This design was run with a modified .lib file in place of the original IHP SG13G2 PDK's. Gate delays, capacitances and power were changed (see the excerpt below), so these are not the results of the original IHP SG13G2. The PDK's .lef, .gds and wire RC files are unchanged.

--- src/rtl/powlib_busarbiter.sv ---
// Round-robin arbiter sharing one downstream lane between B_WRS writers, with an
// address-window filter, burst-limited grants and a 2-entry output buffer.
module powlib_busarbiter #(
    parameter int unsigned B_WRS    = 4,
    parameter int unsigned B_AW     = 2,
    parameter int unsigned B_DW     = 4,
    parameter int unsigned B_BASE   = 0,
    parameter int unsigned B_SIZE   = 2,
    parameter int unsigned MAXBURST = 4
) (
    input  logic                         clk,
    input  logic                         rst,
    input  logic [B_WRS*B_DW-1:0]        wrdatas,
    input  logic [B_WRS*B_AW-1:0]        wraddrs,
    input  logic [B_WRS-1:0]             wrvlds,
    output logic [B_WRS-1:0]             wrrdys,
    output logic [B_DW-1:0]              rddata,
    output logic [B_AW-1:0]              rdaddr,
    output logic                         rdvld,
    input  logic                         rdrdy,
    output logic [$clog2(B_WRS)-1:0]     gntidx,
    output logic                         busy
);

    localparam int unsigned IW = $clog2(B_WRS);
    localparam int unsigned CW = (MAXBURST > 1) ? $clog2(MAXBURST) : 1;
    localparam int unsigned XW = B_AW + 1;
    localparam logic [XW-1:0] WIN_LO = XW'(B_BASE);
    localparam logic [XW-1:0] WIN_SZ = XW'(B_SIZE);

    typedef struct packed {
        logic [B_AW-1:0] addr;
        logic [B_DW-1:0] data;
    } beat_t;

    typedef enum logic {IDLE, GRANT} state_t;

    state_t          state, state_nx;
    logic [IW-1:0]   ptr, ptr_nx;
    logic [IW-1:0]   gnt, gnt_nx;
    logic [CW-1:0]   cnt, cnt_nx;
    logic [IW-1:0]   cand;
    logic            found;
    logic            push;
    logic            pop;
    logic            full;

    beat_t           wr_beat [B_WRS];
    logic [B_WRS-1:0] req;

    beat_t           mem [2];
    logic            wp;
    logic            rp;
    logic [1:0]      fcnt;

    // Window test as one unsigned compare: addresses below the base wrap to large offsets.
    for (genvar i = 0; i < B_WRS; i++) begin : g_wr
        assign wr_beat[i].addr = wraddrs[i*B_AW +: B_AW];
        assign wr_beat[i].data = wrdatas[i*B_DW +: B_DW];
        assign req[i] = wrvlds[i] &&
                        (({1'b0, wraddrs[i*B_AW +: B_AW]} - WIN_LO) < WIN_SZ);
    end

    assign full   = (fcnt == 2'd2);
    assign rdvld  = (fcnt != 2'd0);
    assign pop    = rdvld && rdrdy;
    assign rdaddr = mem[rp].addr;
    assign rddata = mem[rp].data;
    assign busy   = (state == GRANT);
    assign gntidx = gnt;

    // State register.
    always_ff @(posedge clk or negedge rst) begin
        if (!rst) begin
            state <= IDLE;
            ptr   <= IW'(B_WRS - 1);
            gnt   <= '0;
            cnt   <= '0;
        end else begin
            state <= state_nx;
            ptr   <= ptr_nx;
            gnt   <= gnt_nx;
            cnt   <= cnt_nx;
        end
    end

    // Arbitration, burst accounting and writer handshake.
    always_comb begin
        state_nx = state;
        ptr_nx   = ptr;
        gnt_nx   = gnt;
        cnt_nx   = cnt;
        wrrdys   = '0;
        push     = 1'b0;
        cand     = ptr;
        found    = 1'b0;
        case (state)
            IDLE: begin
                for (int unsigned k = 1; k <= B_WRS; k++) begin
                    cand = IW'((32'(ptr) + k) % B_WRS);
                    if (!found && req[cand]) begin
                        found  = 1'b1;
                        gnt_nx = cand;
                    end
                end
                if (found) begin
                    cnt_nx   = '0;
                    state_nx = GRANT;
                end
            end
            GRANT: begin
                push        = req[gnt] && !full;
                wrrdys[gnt] = push;
                if (push) begin
                    cnt_nx = cnt + CW'(1);
                end
                // A full-buffer stall keeps the grant; only burst end or a dropped request frees it.
                if ((push && (cnt == CW'(MAXBURST - 1))) || !req[gnt]) begin
                    state_nx = IDLE;
                    ptr_nx   = gnt;
                end
            end
            default: state_nx = IDLE;
        endcase
    end

    // Two-entry output buffer; no bypass so rdrdy never reaches wrrdys.
    always_ff @(posedge clk or negedge rst) begin
        if (!rst) begin
            mem[0] <= '0;
            mem[1] <= '0;
            wp     <= 1'b0;
            rp     <= 1'b0;
            fcnt   <= 2'd0;
        end else begin
            if (push) begin
                mem[wp] <= wr_beat[gnt];
                wp      <= ~wp;
            end
            if (pop) begin
                rp <= ~rp;
            end
            case ({push, pop})
                2'b10:   fcnt <= fcnt + 2'd1;
                2'b01:   fcnt <= fcnt - 2'd1;
                default: fcnt <= fcnt;
            endcase
        end
    end

endmodule

--- config.mk ---
export PLATFORM = ihp-sg13g2
export DESIGN_NAME = powlib_busarbiter
export DESIGN_NICKNAME = d
export VERILOG_FILES = /design/src/rtl/powlib_busarbiter.sv
export SDC_FILE = /design/constraint.sdc
export NUM_CORES = 1
export LEC_CHECK = 0
export BUFFER_PORTS_ARGS = -buffer_cell sg13g2_buf_2
export CAP_MARGIN = 20
export CORE_MARGIN = 25
export CORE_UTILIZATION = 50
export DETAILED_ROUTE_END_ITERATION = 10
export LIB_FILES = /design/modified/sg13g2_stdcell_typ_1p20V_25C.lib
export PLACE_DENSITY = 0.78
export SLEW_MARGIN = 20
export SYNTH_ARGS = -nofsm -noshare
export SYNTH_HDL_FRONTEND = slang
export SYNTH_SLANG_ARGS = --single-unit
--- constraint.sdc ---
create_clock -name clk -period 4.85 [get_ports clk]
set_clock_uncertainty 0.2 [all_clocks]
set_input_delay 0.2425 -clock clk [delete_from_list [all_inputs] [get_ports clk]]
set_output_delay 0.2425 -clock clk [all_outputs]
set_load 0.05 [all_outputs]
--- ihp-sg13g2_excerpts/config.mk ---
# Excerpt of ihp-sg13g2/config.mk
# A value set with ?= is a default, which the design's own settings replace.
export DONT_USE_CELLS += \
sg13g2_lgcp_1 \
sg13g2_sighold \
sg13g2_slgcp_1 \
sg13g2_dfrbp_2
export CORE_MARGIN ?= 17.5
export PLACE_DENSITY ?= 0.65
export MIN_ROUTING_LAYER    ?= Metal2
export MAX_ROUTING_LAYER    ?= Metal5
--- ihp-sg13g2_excerpts/tech.lef ---
# Excerpt of ihp-sg13g2/lef/sg13g2_tech.lef
LAYER Metal2
  TYPE ROUTING ;
  DIRECTION VERTICAL ;
  PITCH 0.48 ;
  WIDTH 0.20 ;
END Metal2
LAYER Metal3
  TYPE ROUTING ;
  DIRECTION HORIZONTAL ;
  PITCH 0.42 ;
  WIDTH 0.20 ;
END Metal3
LAYER Metal4
  TYPE ROUTING ;
  DIRECTION VERTICAL ;
  PITCH 0.48 ;
  WIDTH 0.20 ;
END Metal4
LAYER Metal5
  TYPE ROUTING ;
  DIRECTION HORIZONTAL ;
  PITCH 0.42 ;
  WIDTH 0.20 ;
END Metal5
# Excerpt of ihp-sg13g2/lef/sg13g2_stdcell.lef
SITE CoreSite
  CLASS CORE ;
  SIZE 0.48 BY 3.78 ;
END CoreSite
--- ihp-sg13g2_excerpts/setRC.tcl ---
# Excerpt of ihp-sg13g2/setRC.tcl
# kohm/um and pF/um, for estimates until the routed wires are extracted.
set_layer_rc -layer Metal2 -resistance 2.53519E-03 -capacitance 1.69121E-04
set_layer_rc -layer Metal3 -resistance 1.54329E-03 -capacitance 1.82832E-04
set_layer_rc -layer Metal4 -resistance 6.31424E-04 -capacitance 1.66454E-04
set_layer_rc -layer Metal5 -resistance 6.84051E-04 -capacitance 8.57431E-05
set_wire_rc -signal -resistance 2.07259E-03 -capacitance 1.73072E-04
set_wire_rc -clock -resistance 2.48603E-03 -capacitance 1.44812E-04
--- ihp-sg13g2_excerpts/modified/cells.lib ---
/* Modified .lib (not the original IHP SG13G2 values) */
/* Excerpt of the modified library that the flow read. It holds, for a selection of cell families,
   the type with the most total area after synthesis (run 1). It also covers part of the worst setup
   path after layout (run 1). Some of that path's arcs have their delay table, with only the index
   points near the path's slews and loads. Of an arc's conditions, only those that set its delay on
   the path are kept. Further tables are examples, with their first few index points only. Other
   cells, attributes and tables are omitted. */
/* /design/modified/sg13g2_stdcell_typ_1p20V_25C.lib (modified) */
library (sg13g2_stdcell_typ_1p20V_25C) {
  delay_model : table_lookup;
  capacitive_load_unit (1,pf);
  leakage_power_unit : "1pW";
  time_unit : "1ns";
  voltage_unit : "1V";
  nom_voltage : 1.2;
  power_lut_template (POWER_7x7ds1) {
    variable_1 : input_transition_time;
    variable_2 : total_output_net_capacitance;
  }
  lu_table_template (TIMING_DELAY_7x7ds1) {
    variable_1 : input_net_transition;
    variable_2 : total_output_net_capacitance;
  }
  power_lut_template (passive_POWER_7x1ds1) {
    variable_1 : input_transition_time;
  }
  cell (sg13g2_a22oi_1) {
    area : 10.8486;
    cell_leakage_power : 223.573;
    pin (Y) {
      direction : "output";
      function : "!((A1*A2)+(B1*B2))";
      max_capacitance : 0.3;
      timing () {
        related_pin : "A1";
        timing_sense : negative_unate;
        timing_type : combinational;
        cell_rise (TIMING_DELAY_7x7ds1) {
          index_1 ("0.0186, 0.0966, 0.174");
          index_2 ("0.001, 0.0234");
          values ( \
            "0.043801, 0.150295", \
            "0.0664427, 0.177273", \
            "0.0799069, 0.199729" \
          );
        }
      }
    }
    pin (A1) {
      direction : "input";
      capacitance : 0.00316568;
    }
    pin (A2) {
      direction : "input";
      capacitance : 0.0031576;
    }
    pin (B1) {
      direction : "input";
      capacitance : 0.00309863;
    }
    pin (B2) {
      direction : "input";
      capacitance : 0.0030757;
    }
  }
  cell (sg13g2_and3_1) {
    area : 12.7008;
    cell_leakage_power : 281.591;
    pin (X) {
      direction : "output";
      function : "(A*B*C)";
      max_capacitance : 0.3;
      timing () {
        related_pin : "C";
        timing_sense : positive_unate;
        timing_type : combinational;
        cell_rise (TIMING_DELAY_7x7ds1) {
          index_1 ("0.0186, 0.0966");
          index_2 ("0.001, 0.0234, 0.039");
          values ( \
            "0.124589, 0.215772, 0.26914", \
            "0.15972, 0.251693, 0.304943" \
          );
        }
      }
    }
    pin (A) {
      direction : "input";
      capacitance : 0.00278929;
    }
    pin (B) {
      direction : "input";
      capacitance : 0.00276585;
    }
    pin (C) {
      direction : "input";
      capacitance : 0.00277473;
    }
  }
  cell (sg13g2_and3_2) {
    area : 12.7008;
    pin (X) {
      direction : "output";
      function : "(A*B*C)";
      max_capacitance : 0.6;
      timing () {
        related_pin : "C";
        timing_sense : positive_unate;
        timing_type : combinational;
        cell_rise (TIMING_DELAY_7x7ds1) {
          index_1 ("0.0966, 0.174, 0.3294");
          index_2 ("0.001, 0.0468, 0.078");
          values ( \
            "0.18759, 0.295506, 0.350619", \
            "0.215278, 0.324699, 0.37991", \
            "0.258987, 0.372528, 0.428258" \
          );
        }
      }
    }
    pin (A) {
      direction : "input";
      capacitance : 0.00280991;
    }
    pin (B) {
      direction : "input";
      capacitance : 0.00277636;
    }
    pin (C) {
      direction : "input";
      capacitance : 0.00278062;
    }
  }
  cell (sg13g2_buf_1) {
    area : 7.2576;
    cell_leakage_power : 152.237;
    pin (X) {
      direction : "output";
      function : "A";
      max_capacitance : 0.3;
    }
    pin (A) {
      direction : "input";
      capacitance : 0.00242183;
    }
  }
  cell (sg13g2_buf_2) {
    area : 9.072;
    pin (X) {
      direction : "output";
      function : "A";
      max_capacitance : 0.6;
      timing () {
        related_pin : "A";
        timing_sense : positive_unate;
        timing_type : combinational;
        cell_rise (TIMING_DELAY_7x7ds1) {
          index_1 ("0.0186, 0.0966");
          index_2 ("0.001, 0.0468, 0.078");
          values ( \
            "0.0611144, 0.13756, 0.185264", \
            "0.101924, 0.179548, 0.2272" \
          );
        }
      }
    }
    pin (A) {
      direction : "input";
      capacitance : 0.00280261;
    }
  }
  cell (sg13g2_dfrbpq_1) {
    area : 48.9888;
    cell_leakage_power : 1209.92;
    pin (Q) {
      direction : "output";
      function : "IQ";
      max_capacitance : 0.3;
      timing () {
        related_pin : "CLK";
        timing_sense : non_unate;
        timing_type : rising_edge;
        cell_rise (TIMING_DELAY_7x7ds1) {
          index_1 ("0.0186, 0.0966");
          index_2 ("0.039, 0.0648");
          values ( \
            "0.360226, 0.457969", \
            "0.412262, 0.509519" \
          );
        }
      }
    }
    pin (CLK) {
      direction : "input";
      capacitance : 0.00202187;
      internal_power () {
        rise_power (passive_POWER_7x1ds1) {
          index_1 ("0.0186, 0.0966");
          values ( \
            "0.00684902, 0.00660951" \
          );
        }
      }
    }
    pin (D) {
      direction : "input";
      capacitance : 0.00103632;
    }
    pin (RESET_B) {
      direction : "input";
      capacitance : 0.00371326;
    }
    ff (IQ,IQN) {
      clear : "RESET_B'";
      clocked_on : "CLK";
      next_state : "D";
    }
  }
  cell (sg13g2_inv_1) {
    area : 5.4432;
    cell_leakage_power : 75.6038;
    pin (Y) {
      direction : "output";
      function : "!(A)";
      max_capacitance : 0.3;
      timing () {
        related_pin : "A";
        timing_sense : negative_unate;
        timing_type : combinational;
        cell_rise (TIMING_DELAY_7x7ds1) {
          index_1 ("0.0186, 0.0966");
          index_2 ("0.001, 0.0234");
          values ( \
            "0.0302301, 0.124798", \
            "0.0585551, 0.187247" \
          );
        }
      }
    }
    pin (A) {
      direction : "input";
      capacitance : 0.00272408;
    }
  }
  cell (sg13g2_mux2_1) {
    area : 18.144;
    cell_leakage_power : 305.46;
    pin (X) {
      direction : "output";
      function : "(!S*A0)+(S*A1)";
      max_capacitance : 0.3;
      internal_power () {
        related_pin : "S";
        rise_power (POWER_7x7ds1) {
          index_1 ("0.0186, 0.0966");
          index_2 ("0.001, 0.0234, 0.039");
          values ( \
            "0.00862293, 0.0089845, 0.00901063", \
            "0.00853616, 0.00887939, 0.00893487" \
          );
        }
      }
    }
    pin (A0) {
      direction : "input";
      capacitance : 0.00291958;
    }
    pin (A1) {
      direction : "input";
      capacitance : 0.00302884;
    }
    pin (S) {
      direction : "input";
      capacitance : 0.00530283;
    }
  }
  cell (sg13g2_mux4_1) {
    area : 38.1024;
    pin (X) {
      direction : "output";
      function : "(A0*(!S0*!S1))+(A1*(S0*!S1))+(A2*(!S0*S1))+(A3*(S0*S1))";
      max_capacitance : 0.3;
      timing () {
        related_pin : "S0";
        timing_sense : positive_unate;
        timing_type : combinational;
        when : "(!A2 * A3 * S1)";
        cell_rise (TIMING_DELAY_7x7ds1) {
          index_1 ("0.174, 0.3294, 0.6408");
          index_2 ("0.001, 0.0234");
          values ( \
            "0.228828, 0.329502", \
            "0.281726, 0.387241", \
            "0.359048, 0.474032" \
          );
        }
      }
    }
    pin (A0) {
      direction : "input";
      capacitance : 0.00292152;
    }
    pin (A1) {
      direction : "input";
      capacitance : 0.00289773;
    }
    pin (A2) {
      direction : "input";
      capacitance : 0.0029201;
    }
    pin (A3) {
      direction : "input";
      capacitance : 0.00298495;
    }
    pin (S0) {
      direction : "input";
      capacitance : 0.00866122;
    }
    pin (S1) {
      direction : "input";
      capacitance : 0.00526895;
    }
  }
  cell (sg13g2_nand2_1) {
    area : 7.2576;
    cell_leakage_power : 152.742;
    pin (Y) {
      direction : "output";
      function : "!(A*B)";
      max_capacitance : 0.3;
      timing () {
        related_pin : "A";
        timing_sense : negative_unate;
        timing_type : combinational;
        cell_rise (TIMING_DELAY_7x7ds1) {
          index_1 ("0.0186, 0.0966");
          index_2 ("0.001, 0.0234");
          values ( \
            "0.0256713, 0.0981521", \
            "0.0493873, 0.14635" \
          );
        }
      }
    }
    pin (A) {
      direction : "input";
      capacitance : 0.00227988;
    }
    pin (B) {
      direction : "input";
      capacitance : 0.00235271;
    }
  }
  cell (sg13g2_nor2b_2) {
    area : 12.7008;
    cell_leakage_power : 357.021;
    pin (Y) {
      direction : "output";
      function : "!(A+!B_N)";
      max_capacitance : 0.6;
      timing () {
        related_pin : "A";
        timing_sense : negative_unate;
        timing_type : combinational;
        cell_rise (TIMING_DELAY_7x7ds1) {
          index_1 ("0.0186, 0.0966");
          index_2 ("0.001, 0.0468, 0.078");
          values ( \
            "0.0325652, 0.176933, 0.272518", \
            "0.0543836, 0.214378, 0.31011" \
          );
        }
      }
    }
    pin (A) {
      direction : "input";
      capacitance : 0.00453732;
    }
    pin (B_N) {
      direction : "input";
      capacitance : 0.00214438;
    }
  }
  cell (sg13g2_o21ai_1) {
    area : 9.072;
    cell_leakage_power : 212.755;
    pin (Y) {
      direction : "output";
      function : "!((A1+A2)*B1)";
      max_capacitance : 0.3;
      timing () {
        related_pin : "A1";
        timing_sense : negative_unate;
        timing_type : combinational;
        cell_rise (TIMING_DELAY_7x7ds1) {
          index_1 ("0.0186, 0.0966, 0.174");
          index_2 ("0.001, 0.0234, 0.039");
          values ( \
            "0.0888992, 0.297424, 0.440209", \
            "0.126813, 0.340523, 0.483684", \
            "0.151466, 0.377407, 0.521093" \
          );
        }
      }
      internal_power () {
        related_pin : "B1";
        rise_power (POWER_7x7ds1) {
          index_1 ("0.0186, 0.0966, 0.174");
          index_2 ("0.001, 0.0234");
          values ( \
            "0.00122556, 0.00159721", \
            "0.00111457, 0.0014264", \
            "0.00122187, 0.00132172" \
          );
        }
      }
    }
    pin (A1) {
      direction : "input";
      capacitance : 0.00337155;
    }
    pin (A2) {
      direction : "input";
      capacitance : 0.0033406;
    }
    pin (B1) {
      direction : "input";
      capacitance : 0.00320963;
    }
  }
  cell (sg13g2_or2_1) {
    area : 9.072;
    cell_leakage_power : 261.961;
    pin (X) {
      direction : "output";
      function : "(A+B)";
      max_capacitance : 0.3;
      timing () {
        related_pin : "A";
        timing_sense : positive_unate;
        timing_type : combinational;
        cell_rise (TIMING_DELAY_7x7ds1) {
          index_1 ("0.0186, 0.0966, 0.174");
          index_2 ("0.001, 0.0234, 0.039");
          values ( \
            "0.049039, 0.106437, 0.144223", \
            "0.0813714, 0.139224, 0.177057", \
            "0.102222, 0.160832, 0.198629" \
          );
        }
      }
    }
    pin (A) {
      direction : "input";
      capacitance : 0.00180219;
    }
    pin (B) {
      direction : "input";
      capacitance : 0.0016769;
    }
  }
  cell (sg13g2_xor2_1) {
    area : 14.5152;
    cell_leakage_power : 425.079;
    pin (X) {
      direction : "output";
      function : "(A^B)";
      max_capacitance : 0.3;
      timing () {
        related_pin : "A";
        timing_sense : non_unate;
        timing_type : combinational;
        cell_rise (TIMING_DELAY_7x7ds1) {
          index_1 ("0.0186, 0.0966, 0.174");
          index_2 ("0.001, 0.0234, 0.039");
          values ( \
            "0.0857403, 0.278374, 0.410308", \
            "0.127516, 0.3267, 0.459063", \
            "0.153081, 0.36738, 0.500852" \
          );
        }
      }
    }
    pin (A) {
      direction : "input";
      capacitance : 0.00568782;
    }
    pin (B) {
      direction : "input";
      capacitance : 0.00508425;
    }
  }
}
The following results are with the modified .lib, not the original.
== Word-level counts from Yosys, hierarchy flattened ==
Index checks and enable logic that the tools add are counted.
Operators by class
  add/subtract/negate cells: 7
  magnitude comparators: 14
  equal/unequal tests: 6
  mux-type cells: 42
  bitwise gates (word level): 7
  reduce and logical (&&, ||, !) cells: 24
Operators with widths (count)
  2-to-1 mux 6 bit: 6
  2-to-1 mux 1 bit: 17
  less-than comparator 2 x 3 -> 1 bit, second input constant: 5
  binary-select mux 6 bit (select 2 bit): 1
  bitwise mux 12 bit: 1
  logical AND 1 bit: 12
  2-to-1 mux 2 bit: 6
  binary-select mux 1 bit (select 2 bit): 5
  adder 2 x 1 -> 2 bit, second input constant: 4
  less-than comparator 2 bit, second input constant: 4
  one-hot mux 2 bit (2 select lines): 2
  demux 6 bit (select 1 bit): 1
  equality test 2 bit, second input constant: 3
  AND reduction 2 bit: 3
  logical NOT 1 bit: 5
  adder 2 bit, second input constant: 2
  bitwise AND 4 bit: 1
  >= comparator 2 bit, second input constant: 2
  2-to-1 mux 4 bit: 1
  inverter 1 -> 2 bit: 2
  nonzero test 2 bit: 2
  nonzero test 4 bit: 1
  >= comparator 3 bit, second input constant: 1
  inverter 1 bit: 3
  10 further kinds: 10
Word-level totals
  register bits: 23

== Logic depth before layout (Yosys ltp) ==
Gate-level depths: netlist (run 1).
  word-level depth: 20
  depth in mapped cells: 5

== Least setup slack after synthesis (run 1) ==
OpenSTA, ideal clock, no wires.
  path type: register to output
  start point: register gnt[0] (netlist: gntidx[0])
  end point: output port wrrdys[0]
  arrival: 1622 ps
  data required time: 4408 ps
  setup slack: 2785 ps
  stages on the path, launching flop included: 4
  buffers on the path: 0
  cells stage by stage: dfrbpq_1 > mux4_1 > nand3_1 > nor3_1
Between the ends
  cells in the longest elaborated chain, start to end: 6
RTL lines
  start: declaration: line 40  | logic [IW-1:0] gnt, gnt_nx;
  start signal: assignment: line 82  | gnt <= gnt_nx;
  less-than comparator 2 x 3 -> 1 bit (not written as such) or >= comparator 2 x 1 -> 1 bit (tied branches): line 113  | wrrdys[gnt] = push;
  logical AND 1 bit (not written as such): line 113
  2-to-1 mux 1 bit (not written as such): line 113
  demux 1 bit (select 2 bit): line 113
  bitwise AND 4 bit (no line) (*)
  2-to-1 mux 4 bit (*): line 97  | case (state)
  end: declaration: line 16  | output logic [B_WRS-1:0] wrrdys,
Mark *: on every way between the ends. The rest lies on a longest branch, timed or not. The select of a mux whose other input is x is not followed.

== Worst setup path after layout (run 1) ==
  start point: register gnt[0] (netlist: gntidx[0])
  end point: output port wrrdys[2]
Same word-level chain as after synthesis.

== The excerpt's cells in the synthesized netlist (run 1) ==
Cells by type
  dfrbpq_1: count 23, area 1126.7 sq um
  mux2_1: count 18, area 326.6 sq um
  mux4_1: count 7, area 266.7 sq um
  o21ai_1: count 15, area 136.1 sq um
  xor2_1: count 4, area 58.1 sq um
  nand2_1: count 7, area 50.8 sq um
  and3_1: count 3, area 38.1 sq um
  nor2b_2: count 3, area 38.1 sq um
  a22oi_1: count 3, area 32.5 sq um
  buf_1: count 3, area 21.8 sq um
  inv_1: count 4, area 21.8 sq um
  and3_2: count 1, area 12.7 sq um
  or2_1: count 1, area 9.1 sq um
  types not in the excerpt (12): count 27, area 266.7 sq um
  total: count 119, area 2405.8 sq um

== Slew, load and delay along the final worst setup path (run 1) ==
With extracted wires. A load is pins plus wire; the timer also models wire resistance, so a delay can differ from the table's value at that load.
Launch
  path type: register to output
  launch clock arrival: 0.2202 ns
Arcs
  dfrbpq_1: arc CLK to Q, edges rise to rise, wire delay to the input 0.0000 ns, input slew 0.0705 ns, load 0.0536 pF, cell delay 0.4495 ns
  mux4_1: arc S0 to X, edges rise to rise, wire delay to the input 0.0007 ns, input slew 0.3006 ns, load 0.0173 pF, cell delay 0.3479 ns
  and3_2: arc C to X, edges rise to rise, wire delay to the input 0.0001 ns, input slew 0.1145 ns, load 0.0212 pF, cell delay 0.2416 ns
  and3_1: arc C to X, edges rise to rise, wire delay to the input 0.0003 ns, input slew 0.0849 ns, load 0.0055 pF, cell delay 0.1731 ns
  buf_2: arc A to X, edges rise to rise, wire delay to the input 0.0000 ns, input slew 0.0512 ns, load 0.0554 pF, cell delay 0.1675 ns
At the end point
  arrival: 1.6021 ns
  data required time: 4.4075 ns
  setup slack: 2.8054 ns

The following results are with the modified .lib, not the original.
==> impl_metrics.json, run 1 <==
{
  "dr_total_vias": 1088,
  "drv_fanout": 0,
  "setup_violations": 0,
  "finalPower_uw": 712.5,
  "dpl_worst_slack_ns": 3.002,
  "num_rows": 17,
  "critPathCaptureType": "primary output",
  "reg2reg_from": "gntidx[0]",
  "holdWs_ns": 0.008735,
  "areaGrowthSynthToFinish_pct": 19.68,
  "n_tap_cell": 0,
  "syn_area_per_cell_sq_um": 20.22,
  "cp_max_fo": 7,
  "dpl_cell_area_sq_um": 2827,
  "yosys_warnings": 1,
  "worst_pin_slew_ns": 0.3006,
  "min_from": "rdrdy",
  "avgViaCountPerCell": 6.326,
  "setup_slack_ns": 2.805,
  "grt_pass1_vias": 1140,
  "die_w_um": 119.4,
  "gp_congestion": 0.5162,
  "numClockSinks": 23,
  "cpLargestDelayFamily": "flip-flops",
  "grt_pass1_wl_um": 7833,
  "grt-ovfl-total": 0,
  "cts_inserted_buffers": 5,
  "ant_nets": 0,
  "path_class": "reg2out",
  "yosys_register_bits": 23,
  "fin_crit_ns": 2.045,
  "dp_hpwl_um": 4257,
  "hold_path.class": "in2reg",
  "grt_antenna_before_repair": 0,
  "cp_cell_sequence": "mux4_1, and3_2, and3_1, buf_2",
  "start_kind": "flop",
  "initial_utilization": 0.5455,
  "irDropWorstVdd_v": 0.002114,
  "cp_num_buf_inv": 1,
  "synthCells": 119,
  "fin_crit_sh": 0.4216,
  "design_area_sq_um": 2879,
  "cts_hold_buf": 0,
  "synth_nets": 150,
  "synth_top_area_share": 0.4683,
  "cts.repair.resized": 0,
  "core_sq_um": 4411,
  "clk_latency_ns": 0.22,
  "slew-limit-headroom": 0.8801,
  "avgRoutedWirePerCell_um": 30.04,
  "post-synth-top-area-cell": "dfrbpq_1",
  "hold_depth": 2,
  "whs_endpoint": "fcnt[1]",
  "track_usage": 0.05165,
  "fin_setup_tns_ns": 0,
  "clk_path_buf_depth": 2,
  "num_io_pins": 45,
  "regToRegSetupSlack_ns": 2.98,
  "final_nets": 204,
  "yosysMostFrequentCell": "dfrbpq_1",
  "die-area_sq_um": 14250,
  "final_layout_size_suffix_gt1_frac": 0.3256,
  "htree_levels": 2,
  "fp.dieH_um": 119.4,
  "synthTopCellsByCount": "dfrbpq_1, mux2_1, o21ai_1",
  "clkSlewWorstSetupHoldPaths_ns": 0.07,
  "hold_viol": 0,
  "arrival_ns": 1.60,
  "yosysSeqAreaShare": 0.4683,
  "rr_endpoint": "mem[7]",
  "synth_area_sq_um": 2406,
  "maxCapViolCount": 0,
  "wirelength_um": 5167,
  "drc_errors": 0,
  "synthDistinctLibCells": 25,
  "cp_slowest_cell": "dfrbpq_1",
  "pwr_density_cell_nw_per_um2": 247.5,
  "diodes": 0,
  "numPortBuffers": 44,
  "fmax_mhz": 489.1,
  "root_buffer": "buf_2",
  "worstPathRequired_ns": 4.41,
  "reg2reg_depth": 4,
  "dr.pass1.iters": 4,
  "drtIter0Drc": 96,
  "drv_slew": 0,
  "cts_setup_buffers": 0,
  "rsz0062_at_grt": "no",
  "fillers": 233,
  "synth_ff_type": "dfrbpq_1",
  "ys_top_cells_by_area": "dfrbpq_1, mux2_1, mux4_1",
  "slowest_delay_ns": 0.45,
  "p_leak_nw": 156.6,
  "grt_max_degree": 9,
  "status": "completed",
  "cts_tree": "done"
}
cell type report:
class                           instances  area (sq um)  share of cell area
Clock buffer                            6         52.62             0.01827
Inverter                                4         21.77            0.007561
Multi-Input combinational cell         89          1236              0.4291
Sequential cell                        23          1127              0.3913
Timing Repair Buffer                   50         442.7              0.1537
flip-flops by register name, summed over array words and instances (netlist names):
name	cells
mem	12
cnt	2
fcnt	2
gntidx	2
ptr	2
busy	1
rp	1
wp	1
metal layers:
layer / wire (um) / part of all wire / GRT usage
Metal5: 0 / 0 / 0
Metal4: 149 / 0.029 / 0
Metal3: 2076 / 0.40 / 0.07088
Metal2: 2941 / 0.57 / 0.1445
power breakdown:
part	switching [mW]	total (mW)	internal (mW)
clock	0.0347	0.0574	0.0225
sequential	0.0572	0.289	0.232
combinational	0.192	0.366	0.174
layout by cell type, fill, tap and decap left out, types with 2 or more instances in the layout:
| cell type | instances |
|---|---|
| buf_1 | 7 |
| nor3_1 | 2 |
| mux4_1 | 7 |
| buf_2 | 49 |
| a22oi_1 | 3 |
| nor2b_2 | 3 |
| nand2b_1 | 5 |
| dfrbpq_1 | 23 |
| o21ai_1 | 15 |
| nor2b_1 | 2 |
| inv_1 | 4 |
| mux2_1 | 18 |
| nor2_1 | 5 |
| nand2_1 | 7 |
| xor2_1 | 4 |
| and3_1 | 3 |
| xnor2_1 | 3 |
| and2_1 | 2 |
| nand3_1 | 3 |
worst max-delay path by stage:
stage	start	endpoint	slack, ns	depth (start not counted)
finish	gntidx[0]	wrrdys[2]	2.81	4
global route	gntidx[0]	wrrdys[0]	2.65	4
CTS	gntidx[0]	wrrdys[2]	2.80	4
detailed placement	gntidx[0]	mem[7]	3.00	4
global placement	wrvlds[0]	mem[7]	3.08	6
floorplan	gntidx[0]	wrrdys[0]	2.79	3
kinds of logic (layout without fill, tap and decap cells):
group / Yosys count / count (layout) / synth area share
and+or+nand+nor: 39 / 39 / 0.1546
muxes: 25 / 25 / 0.2466
buffers and inverters: 7 / 60 / 0.01810
xor gates and xnor gates: 7 / 7 / 0.04223
AOI/OAI and AO/OA: 18 / 18 / 0.07009
DFF: 23 / 23 / 0.4683
per-stage QoR:
step,cells,util
global route,172,0.6528
floorplan,119,-
finish,172,0.6528
detailed placement,166,0.6409
CTS,172,0.6528
global placement,166,0.6409
Power figures use the tool's default switching activity.
==> inputs of run 2 (changes only) <==
--- a/config.mk
+++ b/config.mk
@@ -8,10 +8,10 @@
 export BUFFER_PORTS_ARGS = -buffer_cell sg13g2_buf_2
 export CAP_MARGIN = 20
 export CORE_MARGIN = 25
-export CORE_UTILIZATION = 50
+export CORE_UTILIZATION = 47
 export DETAILED_ROUTE_END_ITERATION = 10
 export LIB_FILES = /design/modified/sg13g2_stdcell_typ_1p20V_25C.lib
-export PLACE_DENSITY = 0.78
+export PLACE_DENSITY = 0.77
 export SLEW_MARGIN = 20
 export SYNTH_ARGS = -nofsm -noshare
 export SYNTH_HDL_FRONTEND = slang
==> constraint.sdc (replaced) <==
create_clock -name clk -period 1.74 [get_ports clk]
set_clock_uncertainty 0.2 [all_clocks]
set_input_delay 0.087 -clock clk [delete_from_list [all_inputs] [get_ports clk]]
set_output_delay 0.087 -clock clk [all_outputs]
set_load 0.05 [all_outputs]
The following results are with the modified .lib, not the original.
==> run 2 against run 1 <==
Effect of this change: sequential share of layout area shrank 2.0 points; core utilization shrank 2.4 points; worst hold slack gained 0.070 ns; routed wire length grew 1.6%; sequential power grew to 2.8 times the previous value; critical path type unchanged; largest power group unchanged.
==> impl_metrics.json, run 2 (synthesis gave the netlist of run 1 again) <==
{
  "cp-startpoint": "gntidx[0]",
  "switching_share": 0.3930,
  "clkSlewWorstSetupHoldPaths_ns": 0.05,
  "drtIter0Drc": 88,
  "fmax_mhz": 593.8,
  "fin_crit_ns": 1.684,
  "pwr_density_cell_nw_per_um2": 698.9,
  "cp_max_fo": 5,
  "start_kind": "flop",
  "arrival_ns": 1.40,
  "die-area_sq_um": 14770,
  "fp.dieH_um": 121.5,
  "cts_tree": "done",
  "clk_latency_ns": 0.21,
  "dpl_worst_slack_ns": 0.1430,
  "dr_total_vias": 1113,
  "gp_congestion": 0.5438,
  "avgViaCountPerCell": 6.049,
  "layout_commonest_cell": "buf_2",
  "hold_viol": 0,
  "n_tap_cell": 0,
  "numPortBuffers": 44,
  "setup_violations": 0,
  "num_rows": 18,
  "final_layout_size_suffix_gt1_frac": 0.3261,
  "path_class": "reg2out",
  "irDropWorstVdd_v": 0.003983,
  "hold_depth": 4,
  "critPathCaptureType": "primary output",
  "track_usage": 0.04986,
  "grt-ovfl-total": 0,
  "initial_utilization": 0.4977,
  "clkPwrFrac": 0.107,
  "worst_pin_slew_ns": 0.2753,
  "numClockSinks": 23,
  "maxCapViolCount": 0,
  "diodes": 0,
  "p_switching_uw": 835.3,
  "grt_antenna_before_repair": 0,
  "top_register": "mem",
  "use_metal2": 0.1261,
  "root_buffer": "buf_4",
  "fillers": 247,
  "final_nets": 214,
  "drv_slew": 0,
  "grt_pass1_wl_um": 7970,
  "grt.metal4_usage": 0.0006466,
  "grt_busiest_layer": "Metal2",
  "htree_levels": 2,
  "worstPathRequired_ns": 1.45,
  "p_leak_nw": 182.4,
  "drv_fanout": 0,
  "num_io_pins": 45,
  "fin_crit_sh": 0.9678,
  "core_sq_um": 4834,
  "hold_path.class": "in2reg",
  "grt_max_degree": 9,
  "cts_inserted_buffers": 5,
  "reg2reg_depth": 5,
  "slew-limit-headroom": 0.8902,
  "setup_slack_ns": 0.05595,
  "dp_hpwl_um": 4368,
  "drc_errors": 0,
  "status": "completed",
  "clk_path_buf_depth": 2,
  "final_cell_mix": "buf_2, dfrbpq_1, mux2_1",
  "min_from": "wrvlds[2]",
  "post-route-util": 0.6291,
  "ant_nets": 0,
  "combPwrFrac": 0.514,
  "use_metal3": 0.07837,
  "wirelength_um": 5252,
  "p_int_mw": 1.290,
  "grt_pass1_vias": 1179,
  "regToRegSetupSlack_ns": 0.15,
  "reg2reg_from": "gntidx[0]",
  "power_frac_seq": 0.380,
  "die_w_um": 121.5,
  "dr.pass1.iters": 4,
  "avgRoutedWirePerCell_um": 28.54,
  "areaGrowthSynthToFinish_pct": 26.40,
  "largest_reg_flops": 12
}
-- run 2: changes by cell type in the layout (fill, tap and decap cells not counted) --
cell and delta:
buf_2 -6, dfrbpq_1 -1, nor3_1 -1, dfrbpq_2 +1, dlygate4sd3_1 +2, buf_1 +8, nor3_2 +1, buf_4 +8
-- run 2: path summary, 6_finish.rpt --
kind                                   to
worst min-delay path            gntidx[1]
worst max-delay path            wrrdys[3]
worst max register to register     ptr[1]
min in group asynchronous          ptr[0]
max in group asynchronous              rp
worst min register to register     mem[5]
-- run 2: timing repair --
action | in CTS | in global routing
gates resized for setup | 0 | 6
hold buffers | 2 | 0
setup buffers | 0 | 7
endpoints found under the hold margin | 6 | 0
endpoints found under the setup margin | 0 | 4
-- run 2: through the flow --
stage	hold slack [ns]	power [mW]	cells	area, sq um	setup TNS, ns
after detailed placement	0.08789	1.863	167	2836	0
after floorplan	-0.003514	1.578	119	2408	-0.1306
after global routing	0.08982	2.255	184	3041	-0.04002
after global placement	0.08876	1.827	167	2836	0
after CTS	0.06950	2.102	177	2963	0
final	0.07865	2.125	184	3041	0
-- run 2: cell type report --
class / instances / area, sq um / area share
clock buffer: 8 / 94.35 / 0.03103
inverter: 4 / 21.77 / 0.007160
multi-input combinational: 89 / 1243 / 0.4087
sequential: 23 / 1129 / 0.3711
timing repair buffer: 60 / 553.4 / 0.1820
-- run 2: critical path, stage by stage (launching register included) --
cell and delay, ns:
dfrbpq_2 0.29, mux4_1 0.31, and3_2 0.24, and3_1 0.18, buf_2 0.17
-- run 2: routing by layer --
| metal | vias up | routed length (um) |
|---|---|---|
| Metal1 | 582 | - |
| Metal2 | 513 | 2846 |
| Metal3 | 18 | 2319 |
| Metal4 | 0 | 87 |
| Metal5 | - | 0 |
-- run 2: power by group through the flow --
stage          combinational (mW)  sequential, mW  clock (mW)
2_1_floorplan               0.769           0.809           0
4_1_cts                      1.06           0.812       0.233
3_5_place_dp                 1.05           0.815           0
5_1_grt                      1.17           0.830       0.255
6_report                     1.09           0.807       0.227
3_3_place_gp                 1.02           0.806           0
